`src/rtl/alu_mon_pkg.sv`:
```
// alu_mon_pkg: record layout, trigger pattern and FSM states shared by the ALU mismatch monitor
package alu_mon_pkg;
  localparam int REC_W = 24;
  localparam int OFF_FLG_T = 0;
  localparam int OFF_RES_T = 3;
  localparam int OFF_FLG_C = 7;
  localparam int OFF_RES_C = 10;
  localparam int OFF_OP = 14;
  localparam int OFF_B = 16;
  localparam int OFF_A = 20;
  localparam logic [3:0] TRIG_A = 4'hF;
  localparam logic [3:0] TRIG_B = 4'hF;
  localparam logic [1:0] TRIG_OP = 2'b00;
  typedef enum logic [1:0] {S_IDLE, S_RUN, S_DONE} state_t;
endpackage

```
`src/rtl/mon_fifo.sv`:
```
// mon_fifo: synchronous record FIFO; a push while full succeeds only alongside a pop, and the output holds the last popped word while empty
module mon_fifo #(
  parameter int DEPTH = 8,
  parameter int WIDTH = 24
) (
  input  logic                     clk,
  input  logic                     rst_n,
  input  logic                     clr,
  input  logic                     push,
  input  logic [WIDTH-1:0]         wdata,
  input  logic                     pop,
  output logic [WIDTH-1:0]         rdata,
  output logic                     full,
  output logic                     empty,
  output logic [$clog2(DEPTH):0]   level
);
  localparam int AW = $clog2(DEPTH);
  logic [WIDTH-1:0] mem [DEPTH];
  logic [AW-1:0] wp, rp;
  logic [WIDTH-1:0] last;
  logic do_pop, do_push;
  assign empty = level == '0;
  assign full = level == (AW+1)'(DEPTH);
  assign do_pop = pop && !empty;
  assign do_push = push && (!full || do_pop);
  assign rdata = empty ? last : mem[rp];
  always_ff @(posedge clk) begin
    if (do_push) mem[wp] <= wdata;
  end
  always_ff @(posedge clk) begin
    if (!rst_n) last <= '0;
    else if (do_pop) last <= mem[rp];
  end
  always_ff @(posedge clk) begin
    if (!rst_n || clr) begin
      wp <= '0;
      rp <= '0;
      level <= '0;
    end else begin
      if (do_push) wp <= wp + 1'b1;
      if (do_pop) rp <= rp + 1'b1;
      level <= level + (AW+1)'(do_push) - (AW+1)'(do_pop);
    end
  end
endmodule

```
`src/rtl/alu_mismatch_monitor.sv`:
```
// alu_mismatch_monitor: compares clean vs Trojan ALU results per sample, counts tests/mismatches/trigger hits and queues mismatch records
module alu_mismatch_monitor
  import alu_mon_pkg::*;
#(
  parameter int EXPECT_TESTS = 1024,
  parameter int FIFO_DEPTH = 8,
  parameter int CNT_W = 16
) (
  input  logic              clk,
  input  logic              rst_n,
  input  logic              start,
  input  logic              clear,
  input  logic              sample_valid,
  input  logic [3:0]        a,
  input  logic [3:0]        b,
  input  logic [1:0]        op,
  input  logic [3:0]        res_c,
  input  logic [3:0]        res_t,
  input  logic [2:0]        flg_c,
  input  logic [2:0]        flg_t,
  input  logic              rd_ready,
  output logic              rd_valid,
  output logic [REC_W-1:0]  rd_data,
  output logic [CNT_W-1:0]  test_cnt,
  output logic [CNT_W-1:0]  mis_cnt,
  output logic [CNT_W-1:0]  trig_cnt,
  output logic              drop_sticky,
  output logic              busy,
  output logic              done
);
  localparam int IW = $clog2(EXPECT_TESTS + 1);
  state_t state_q, state_d;
  logic [IW-1:0] issued;
  logic cap_v;
  logic [REC_W-1:0] cap_rec;
  logic flush, capture, mism, trig, push, pop, last, fifo_full, fifo_empty;
  logic [$clog2(FIFO_DEPTH):0] level_unused;
  assign flush = clear || (start && state_q == S_DONE);
  assign capture = sample_valid && state_q == S_RUN && issued < IW'(EXPECT_TESTS);
  assign mism = cap_rec[OFF_RES_C +: 4] != cap_rec[OFF_RES_T +: 4] || cap_rec[OFF_FLG_C +: 3] != cap_rec[OFF_FLG_T +: 3];
  assign trig = cap_rec[OFF_A +: 4] == TRIG_A && cap_rec[OFF_B +: 4] == TRIG_B && cap_rec[OFF_OP +: 2] == TRIG_OP;
  assign push = cap_v && mism && !flush;
  assign pop = rd_valid && rd_ready;
  assign last = cap_v && test_cnt == CNT_W'(EXPECT_TESTS - 1);
  assign rd_valid = !fifo_empty;
  assign busy = state_q == S_RUN;
  assign done = state_q == S_DONE;
  always_comb begin
    state_d = clear ? state_q : (start && state_q != S_RUN) ? S_RUN : (last && state_q == S_RUN) ? S_DONE : state_q;
  end
  always_ff @(posedge clk) begin
    state_q <= !rst_n ? S_IDLE : state_d;
  end
  always_ff @(posedge clk) begin
    if (capture) cap_rec <= {a, b, op, res_c, flg_c, res_t, flg_t};
  end
  always_ff @(posedge clk) begin
    if (!rst_n || flush) begin
      test_cnt <= '0;
      mis_cnt <= '0;
      trig_cnt <= '0;
      drop_sticky <= 1'b0;
      issued <= '0;
      cap_v <= 1'b0;
    end else begin
      cap_v <= capture;
      if (capture) issued <= issued + 1'b1;
      if (cap_v) test_cnt <= test_cnt + CNT_W'(!(&test_cnt));
      if (cap_v && mism) mis_cnt <= mis_cnt + CNT_W'(!(&mis_cnt));
      if (cap_v && trig) trig_cnt <= trig_cnt + CNT_W'(!(&trig_cnt));
      if (push && fifo_full && !pop) drop_sticky <= 1'b1;
    end
  end
  mon_fifo #(.DEPTH(FIFO_DEPTH), .WIDTH(REC_W)) u_fifo (
    .clk   (clk),
    .rst_n (rst_n),
    .clr   (flush),
    .push  (push),
    .wdata (cap_rec),
    .pop   (pop),
    .rdata (rd_data),
    .full  (fifo_full),
    .empty (fifo_empty),
    .level (level_unused)
  );
endmodule

```
`config.mk`:
```
export PLATFORM = asap7
export DESIGN_NAME = alu_mismatch_monitor
export DESIGN_NICKNAME = d
export VERILOG_FILES = /design/src/rtl/alu_mon_pkg.sv /design/src/rtl/mon_fifo.sv /design/src/rtl/alu_mismatch_monitor.sv
export SDC_FILE = /design/constraint.sdc
export NUM_CORES = 1
export LEC_CHECK = 0
export ABC_AREA = 0
export ABC_CLOCK_PERIOD_IN_PS = 781
export BUFFER_PORTS_ARGS = -buffer_cell BUFx3_ASAP7_75t_R
export CAP_MARGIN = 30
export CORE_MARGIN = 0.75
export CORE_UTILIZATION = 42
export CORNER = BC
export DETAILED_ROUTE_END_ITERATION = 10
export PLACE_DENSITY = 0.72
export SYNTH_ARGS = -nofsm -noshare
export SYNTH_HDL_FRONTEND = slang
export SYNTH_SLANG_ARGS = --single-unit
```
`constraint.sdc`:
```
# times in ps, capacitances in fF
create_clock -name clk -period 781 [get_ports clk]
set_clock_uncertainty 5 [all_clocks]
set_input_delay 117.15 -clock clk [delete_from_list [all_inputs] [get_ports clk]]
set_output_delay 117.15 -clock clk [all_outputs]
set_load 1 [all_outputs]
```
==> results of run 1 <==
## report_power, final
part	switching (µW)	leakage (µW)	internal [µW]
clock	215	0.00699	249
sequential	71.2	0.0473	665
combinational	83.9	0.114	128
total	370	0.169	1040
## cells in the final DEF (no fill, tap or decap), types with 16 or more instances in the layout
cell      netlist  routed
AND3x1         40      40
BUFx16f         0      16
OR3x1          52      52
OR2x2          43      43
AO21x1         81      81
BUFx3          32     113
XNOR2x2        16      16
AND2x2        133     133
OA211x2       104     104
AOI21x1       126     126
OR4x1          21      21
DFFHQNx1      316     314
OA21x2        100     100
NAND2x1       192     192
NOR2x1         58      58
OAI21x1        41      41
INVx1         137     137
## flip-flops by register name, indices dropped and copies added (netlist names), 2 cells and up, named ones only
signal,cells
test_cnt,16
u_fifo.wp,3
trig_cnt,16
u_fifo.rp,3
u_fifo.level,4
mis_cnt,16
u_fifo.mem,192
state_q,2
cap_rec,24
u_fifo.last,24
issued,11
## per-layer routing
metal / global-route usage [%] / routed length (µm) / vias to the layer above
M1: - / - / 5458
M2: 21.7 / 1840 / 7498
M3: 16.0 / 1860 / 569
M4: 2.46 / 370 / 58
M5: 1.17 / 78 / 0
M6: 0 / 0 / 0
M7: 0 / 0 / -
## layout make-up
type / instances / share of cell area, %
inverter: 137 / 2.61
clock inverter: 2 / 0.0954
clock buffer: 26 / 3.01
multi-input combinational: 1065 / 47.1
timing repair buffer: 119 / 4.88
sequential: 316 / 40.2
tap: 168 / 2.14
## cell families (layout without fill, tap and decap cells)
kind of cell,Yosys count,in the layout,synth area share (%)
AOI/OAI and AO/OA,458,458,22.9
DFF,316,316,42.4
and+or+nand+nor,576,576,24.4
xor gates and xnor gates,30,30,2.23
adders and majority gates,1,1,0.0939
buffers and inverters,268,284,7.90
## worst max-delay path, stage by stage, from the launching register on
cell	delay, ps
DFFHQNx2	102
INVx1	83
OA211x2	59
AO21x1	17
OA21x2	18
AO21x1	16
BUFx3	14
## worst max-delay path by stage
stage | from | to | slack, ps
global route | flop | rd_data[16] | 249
CTS | flop | rd_data[17] | 267
finish | flop | rd_data[14] | 260
detailed placement | flop | rd_data[17] | 339
floorplan | rd_ready | u_fifo.level[2]$_SDFF_PP0_ | 458
global placement | flop | rd_data[17] | 343
## metrics by stage
step           instances  power, µW  hold WS (ps)  utilization, %
5_1_grt             1833       1450          31.8            44.5
3_5_place_dp        1804        970          30.8            43.1
4_1_cts             1832       1420          31.0            44.4
3_3_place_gp        1800        969          30.4            42.9
6_report            1833       1410          30.6            44.5
2_1_floorplan       1649        931          29.6               -
==> summary.md, run 1 <==
| Metric | Value |
|---|---|
| Synth warn | 1 |
| CTS tree | built |
| Remaining antenna violation count | 0 |
| CP max FO | 50 |
| Peak supply drop | 0.00195 V |
| Max Cap Viol | 0 |
| Post-CTS setup repair buffer count | 0 |
| Grt ovf | 0 |
| Worst setup EP type | output port |
| Vias | 13.6k |
| Die Width | 24.2 µm |
| Reg2reg end | u_fifo.mem[1][7]$_DFFE_PP_ |
| Arr. time, crit path | 399 ps |
| Root Buffer | BUFx8 |
| Hold Startpoint | u_fifo.mem[6][20]$_DFFE_PP_ |
| Hold Violations, Final | 0 |
| DIE AREA | 588 µm² |
| RSZ-0062 raised after global routing | no |
| Period utilization | 66.8% |
| Final setup viols | 0 |
| Seq/Total Area, Yosys | 42.4% |
| Drt drc | 0 |
| Hold depth | 1 |
| CTS Buf Count | 18 |
| Post-synth top cells | DFFHQNx1, NAND2x1, INVx1, AND2x2, AOI21x1 |
| Max clock buf depth | 3 |
| Mapped Cells | 1649 |
| Worst-path clk slew | 13 ps |
| Final Routed Wirelength | 4.15 mm |
| Share of layout cells above drive strength 1 | 34.7% |
| Final worst slack | 260 ps |
| Min Clock Period, post-route | 521 ps |
| Final HPWL DP | 2.87 mm |
| Global-route wire length before repair | 6.52 mm |
| Mean area per synthesized cell | 0.132 µm² |
| R2R Path Start | cap_rec[4]$_DFFE_PP_ |
| Worst r2r path cells | 7 |
| Post-CTS sizing | 0 |
| Routed wire per std cell | 2.26 µm |
| Top-count cell post-synth | DFFHQNx1 |
| Post-place setup slack | 339 ps |
| Hold path endpoint | u_fifo.mem[6][20]$_DFFE_PP_ |
| NumNets Final | 1688 |
| Drt pass-1 iters | 3 |
| Vias in the first global route | 12.7k |
| Fin Setup TNS | 0 ps |
| Site Rows | 84 |
| Total track usage | 8.47% |
| Leakage power total | 0.169 µW |
| Antenna cell count | 0 |
| Critical path data required time | 659 ps |
| Yosys reg bits | 316 |
| Area leader, netlist | DFFHQNx1 |
| Status | finished, final reports clean |
| Cell area after synthesis | 217 µm² |
| Worst-margin pin slew | 192 ps |
| Area contributors post-synth | DFFHQNx1, NAND2x1, AOI21x1, OA211x2, AND2x2 |
| Storage element area | 92.2 µm² |
| Syn_nets | 1680 |
| R2R Setup Slk | 416 ps |
| Critical path type | flop to output port |
| Design area | 229 µm² |
| Detailed Route Iter0 Violations | 339 |
| Post-synth ARST share | 0% |
| Placer Congestion | 0.555 |
| Placed cell areas | 222 µm² |
| Multi-input gate area | 108 µm² |
| PortBufs | 105 |
| Area grow syn2layout | 5.55% |
| Vias per cell | 7.41 |
| I/O pin cnt | 106 |
| Core area | 516 µm² |
| Worst Setup Start Kind | flop |
| Fill cells | 2447 |
| Distinct cells, synth | 35 |
| Post-synth top area share | 42.4% |
| H-tree depth | 1 |
| Die Y | 24.2 µm |
| Hold_buf cts | 0 |
| Largest net degree at the start of global routing | 73 |
| Fmax | 1920 MHz |
| Fin. max-slew vios | 0 |
| Synth Flop Type | DFFHQNx1 |
| Power Density | 6160 nW/µm² |
| Worst Hold Class | flop to flop |
| Initial Utilization | 42.1% |
| Skew-Pair Late Insertion Delay | 67 ps |
| # clock sinks | 316 |
| Max-slew headroom | 40.1% |
Note: power is estimated with default switching activity, not from simulation.
==> run 2: changes to the inputs <==
Settings changed: ABC_AREA 0 to 1, ABC_CLOCK_PERIOD_IN_PS 781 to 540.
Clock period 781 ps to 540 ps, I/O delays scaled along.
==> summary.md, run 2 <==
| Metric | Value |
|---|---|
| Grt ovf | 0 (unchanged) |
| Worst hold slack | 17.9 ps (-12.7 ps) |
| Final setup viols | 0 (unchanged) |
| Area contributors post-synth | DFFHQNx1, AO21x1, OAI21x1, AOI21x1, NOR2x1 |
| Top-count cell post-synth | AO21x1 |
| Die Width | 24.4 µm (+0.78%) |
| Detailed Route Iter0 Violations | 421 (+24%) |
| Final HPWL DP | 3.02 mm (+5.3%) |
| Worst setup EP type | output port |
| Hold Violations, Final | 0 (unchanged) |
| Most frequent cells in the layout | AO21x1, DFFHQNx1, OAI21x1 |
| Post-synth top area share | 41.7% (-0.69 points) |
| Worst-margin pin slew | 168 ps (-24.2 ps) |
| DIE AREA | 597 µm² (+1.6%) |
| Fmax | 2220 MHz |
| Worst Hold Class | input pin to flop |
| Distinct cells, synth | 32 (-8.6%) |
| Period utilization | 83.4% |
| Post-synth ARST share | 0% (unchanged) |
| Critical path type | flop to output port |
| Max Cap Viol | 0 (unchanged) |
| Arr. time, crit path | 364 ps (-35 ps) |
| Largest net degree at the start of global routing | 57 (-22%) |
| Most common cell after layout, fill and taps aside | AO21x1 |
| Share of layout cells above drive strength 1 | 16.7% (-18 points) |
| Fill cells | 2445 (-0.082%) |
| Placer Congestion | 0.549 (-1.1%) |
| Area leader, netlist | DFFHQNx1 |
| Post-CTS sizing | 0 (unchanged) |
| Remaining antenna violation count | 0 (unchanged) |
| Fin. max-slew vios | 0 (unchanged) |
| Max reg flops | 192 (unchanged) |
| Core area | 519 µm² (+0.71%) |
| RSZ-0062 raised after global routing | no |
| Seq/Total Area, Yosys | 41.7% (-0.69 points) |
| NumNets Final | 1719 (+1.8%) |
| Power Density | 9420 nW/µm² (+53%) |
| I/O pin cnt | 106 (unchanged) |
| Skew-Pair Late Insertion Delay | 69 ps (+2 ps) |
| Inst Count DP | 1835 (+1.7%) |
| PortBufs | 105 (unchanged) |
| Max clock buf depth | 3 (unchanged) |
| Vias per cell | 8.08 (+9.1%) |
| H-tree depth | 1 (unchanged) |
| Final worst slack | 89.6 ps (-170 ps) |
| Min Clock Period, post-route | 450 ps |
| Worst-path clk slew | 17 ps (+4 ps) |
| Drt pass-1 iters | 5 (+2) |
| Antenna cell count | 0 (unchanged) |
| Site Rows | 84 (unchanged) |
| Final Routed Wirelength | 4.69 mm (+13%) |
| Most flops, register | u_fifo.mem |
| # clock sinks | 316 (unchanged) |
| Global-route wire length before repair | 7.29 mm (+12%) |
| Initial Utilization | 42.5% (+0.40 points) |
| Total track usage | 9.44% (+0.98 points) |
| CTS Buf Count | 18 (unchanged) |
| Post-synth top cells | AO21x1, DFFHQNx1, OAI21x1, BUFx2, INVx1 |
| Routed wire per std cell | 2.51 µm (+11%) |
| Syn_nets | 1716 (+2.1%) |
| Leakage power total | 0.152 µW (-9.9%) |
| Root Buffer | BUFx8 |
| Net Sw Frac | 29.4% (+3.2 points) |
| Yosys reg bits | 316 (unchanged) |
| Cell area after synthesis | 221 µm² (+1.7%) |
| Mapped Cells | 1685 (+2.2%) |
| CTS tree | built |
| Critical path data required time | 454 ps (-205 ps) |
| Max-slew headroom | 47.6% (+7.6 points) |
| Status | finished, final reports clean |
| Hold_buf cts | 0 (unchanged) |
| Worst Setup Start Kind | flop |
| Finished Layout Cells | 1868 (+1.9%) |
| Cell-internal power | 1550 µW (+49%) |
| Die Y | 24.4 µm (+0.78%) |
| Sequential share of power | 50.5% (-1.6 points) |
| Synth Flop Type | DFFHQNx1 |
| CP max FO | 42 (-16%) |
| Fin Setup TNS | 0 ps (unchanged) |
| Top flop regs | u_fifo.mem (192), cap_rec (24), u_fifo.last (24) |
| Peak supply drop | 0.00317 V (+63%) |
| Vias in the first global route | 13.9k (+9.0%) |
| Reported net switching power | 645 µW (+74%) |
| Mean area per synthesized cell | 0.131 µm² (-0.51%) |
| Area grow syn2layout | 5.53% (about the same) |
| Post-CTS setup repair buffer count | 0 (unchanged) |
| Vias | 15.1k (+11%) |
| Synth warn | 1 (unchanged) |
| Gate power share | 19.1% (+4.1 points) |
| Post-place setup slack | 127 ps (-213 ps) |
| Drt drc | 0 (unchanged) |
| Clock share of power | 30.4% (-2.4 points) |
[run 2: changes by cell type in the layout (fill, tap and decap cells not counted), sizes merged, moves of 13 or more]
cell,change
NOR2,+38
INV,-31
OR2,-40
AO21,+370
XNOR2,-13
OR3,-52
AO32,+23
AOI21,-39
AND2,-70
OA211,-101
OA21,-87
NAND2,-134
OAI21,+175
[run 2: cell families after synthesis]
family	share of synthesized area [%]
compound gates	36.1
xor+xnor	1.33
fa+ha+maj	0.0924
buf+inv	7.62
flops	41.7
simple gates	13.1
[run 2: path summary, 6_finish.rpt]
kind	slack, ps	from	to	cells past startpoint
worst max-delay path	90	flop	rd_data[21]	7
worst min-delay path	18	b[1]	cap_rec[17]$_DFFE_PP_	2
worst max register to register	119	cap_rec[7]$_DFFE_PP_	u_fifo.wp[2]$_SDFFE_PP0P_	9
worst min register to register	31	test_cnt[3]$_SDFFE_PP0P_	test_cnt[3]$_SDFFE_PP0P_	1
[run 2: layout make-up]
| cell class | instances | area, µm² | share of cell area [%] |
|---|---|---|---|
| multi-input cells | 1120 | 112 | 48.0 |
| repair buffers | 127 | 11.9 | 5.12 |
| clock inverters | 5 | 0.919 | 0.394 |
| flip-flops and latches | 316 | 92.2 | 39.5 |
| well taps | 168 | 4.90 | 2.10 |
| inverters | 105 | 4.62 | 1.98 |
| clock buffers | 27 | 6.65 | 2.85 |
[run 2: power groups by stage]
stage / registers [µW] / clock network [µW] / logic [µW]
after floorplan: 1030 / 0 / 455
after global routing: 1110 / 697 / 440
after global placement: 1140 / 0 / 417
after detailed placement: 1140 / 0 / 421
after CTS: 1110 / 673 / 422
final: 1110 / 668 / 419
[run 2: worst max-delay path: stages, from the launching register on]
cell	delay (ps)
DFFHQNx2	91
INVx2	57
BUFx16f	34
AO21x1	25
AO21x1	15
AO32x1	30
AOI21x1	12
BUFx3	15
[run 2: per-stage QoR]
step	power, µW	instance area [µm²]	utilization, %
final	2190	233	44.9
after detailed placement	1560	225	43.4
after global routing	2250	233	44.9
after global placement	1550	224	43.2
after CTS	2200	233	44.8
after floorplan	1480	221	-
[run 2: metal layers]
| layer | share of wire [%] | track usage, % | wire (µm) |
|---|---|---|---|
| M4 | 11 | 2.44 | 515 |
| M5 | 1.5 | 1.23 | 69 |
| M6 | 0 | 0 | 0 |
| M3 | 48 | 18.8 | 2230 |
| M2 | 40 | 23.4 | 1880 |
| M7 | 0 | 0 | 0 |
==> run 3: changes to the inputs <==
Settings changed: ABC_AREA 1 to 0, ABC_CLOCK_PERIOD_IN_PS 540 to 398, PLACE_DENSITY 0.72 to 0.74.
Clock period 540 ps to 398 ps, I/O delays scaled along.
==> summary.md, run 3 (same netlist as run 1, synthesis figures left out) <==
| Metric | Value |
|---|---|
| Grt ovf | 0 (unchanged) |
| Most flops, register | u_fifo.mem |
| Peak supply drop | 0.00379 V (+20%) |
| Fill cells | 2392 (-2.2%) |
| CTS Buf Count | 18 (unchanged) |
| Core area | 516 µm² (-0.71%) |
| Hold Violations, Final | 0 (unchanged) |
| H-tree depth | 1 (unchanged) |
| Fmax | 2610 MHz |
| Power Density | 12000 nW/µm² (+28%) |
| Clock share of power | 33.3% (+2.9 points) |
| Vias in the first global route | 12.8k (-7.5%) |
| Critical path data required time | 333 ps (-121 ps) |
| Post-place setup slack | 80.9 ps (-45.7 ps) |
| Critical path type | flop to output port |
| Period utilization | 96.3% |
| Share of layout cells above drive strength 1 | 35.9% (+19 points) |
| Drt drc | 0 (unchanged) |
| Final Routed Wirelength | 4.21 mm (-10%) |
| Most common cell after layout, fill and taps aside | DFFHQNx1 |
| NumNets Final | 1717 (-0.12%) |
| Status | finished, final reports clean |
| Min Clock Period, post-route | 383 ps |
| Max reg flops | 192 (unchanged) |
| Worst Setup Start Kind | flop |
| Final worst slack | 14.6 ps (-75.0 ps) |
| Power, Total | 2780 µW (+27%) |
| Sequential share of power | 51.4% (+0.9 points) |
| Design area | 232 µm² (-0.57%) |
| Worst setup EP type | output port |
| Gate power share | 15.3% (-3.8 points) |
| # clock sinks | 316 (unchanged) |
| Worst Hold Class | input pin to flop |
| Placer Congestion | 0.546 (-0.55%) |
| Placed cell areas | 222 µm² (-1.3%) |
| Total track usage | 8.60% (-0.85 points) |
| Largest net degree at the start of global routing | 121 (+110%) |
| Site Rows | 84 (unchanged) |
| Multi-input gate area | 108 µm² (-3.5%) |
| Worst-margin pin slew | 212 ps (+44.2 ps) |
| Detailed Route Iter0 Violations | 252 (-40%) |
| Max Cap Viol | 0 (unchanged) |
| Most frequent cells in the layout | DFFHQNx1, NAND2x1, INVx1 |
| Worst hold slack | 11.8 ps (-6.07 ps) |
| Cell-internal power | 2060 µW (+33%) |
| CTS tree | built |
| Top flop regs | u_fifo.mem (192), cap_rec (24), u_fifo.last (24) |
| Vias | 14.0k (-7.0%) |
| Reported net switching power | 728 µW (+13%) |
| Arr. time, crit path | 319 ps (-46 ps) |
| I/O pin cnt | 106 (unchanged) |
| Final HPWL DP | 2.79 mm (-7.7%) |
| Storage element area | 92.2 µm² (about the same) |
| Post-CTS setup repair buffer count | 0 (unchanged) |
| PortBufs | 105 (unchanged) |
| Vias per cell | 7.53 (-6.9%) |
| Max-slew headroom | 33.8% (-14 points) |
| RSZ-0062 raised after global routing | no |
| Global-route wire length before repair | 6.62 mm (-9.1%) |
| Drt pass-1 iters | 3 (-2) |
| Remaining antenna violation count | 0 (unchanged) |
| Final setup viols | 0 (unchanged) |
| Root Buffer | BUFx8 |
| Skew-Pair Late Insertion Delay | 69 ps (about the same) |
| Die Width | 24.2 µm (-0.77%) |
| Worst-path clk slew | 13 ps (-4 ps) |
| Antenna cell count | 0 (unchanged) |
| Die Y | 24.2 µm (-0.77%) |
| DIE AREA | 588 µm² (-1.5%) |
| CP max FO | 120 (+190%) |
| Leakage power total | 0.170 µW (+12%) |
| Routed wire per std cell | 2.26 µm (-10%) |
| Max clock buf depth | 3 (unchanged) |
| Fin Setup TNS | 0 ps (unchanged) |
| Net Sw Frac | 26.1% (-3.2 points) |
| Area grow syn2layout | 6.66% |
| Fin. max-slew vios | 0 (unchanged) |
| Initial Utilization | 42.1% (-0.40 points) |
run 3: final timing paths:
check / startpoint / endpoint / slack [ps] / cells past startpoint
min reg2reg: u_fifo.mem[6][0]$_DFFE_PP_ / u_fifo.mem[6][0]$_DFFE_PP_ / 31 / 1
max reg2reg: cap_rec[9]$_DFFE_PP_ / u_fifo.mem[0][4]$_DFFE_PP_ / 75 / 7
min: res_c[2] / cap_rec[12]$_DFFE_PP_ / 12 / 3
max: flop / rd_data[12] / 15 / 6
run 3: cell type report:
class                      instances  share of cell area (%)
timing repair buffer             148                    5.69
tap                              168                    2.11
clock buffer                      29                    3.08
clock inverter                     2                   0.182
multi-input combinational       1065                    46.6
sequential                       316                    39.8
inverter                         137                    2.59
run 3: through the flow:
step | std cells | utilization, %
after global placement | 1810 | 43.1
after global routing | 1865 | 44.9
after floorplan | 1649 | -
after CTS | 1861 | 44.9
final | 1865 | 44.9
after detailed placement | 1810 | 43.1
run 3: timing repair:
action                     CTS  global route
hold buffers                20             4
setup endpoints to repair    0            13
resized for setup            0             3
hold endpoints to repair    20             4
run 3: worst max-delay path, stage by stage (launching register included):
cell and delay (ps):
DFFHQNx2 48, BUFx12f 21, OA211x2 48, OR3x1 21
OA21x2 17, AO21x1 17, BUFx3 13
run 3: power by group through the flow:
stage	registers [µW]	clock network [µW]	logic, µW
after floorplan	1390	0	439
after global placement	1470	0	419
after detailed placement	1470	0	421
after CTS	1430	933	426
after global routing	1440	965	448
final	1430	926	427
run 3: per-layer routing:
metal  GRT usage (%)  up-vias  share of wire (%)  routed length, µm
M2              21.7     7772                 43               1820
M1                 -     5521                  -                  -
M3              16.5      687                 45               1910
M4              2.57       55                9.7                410
M5              1.09        0                1.5                 65
M6                 0        0                  0                  0
M7                 0        -                  0                  0
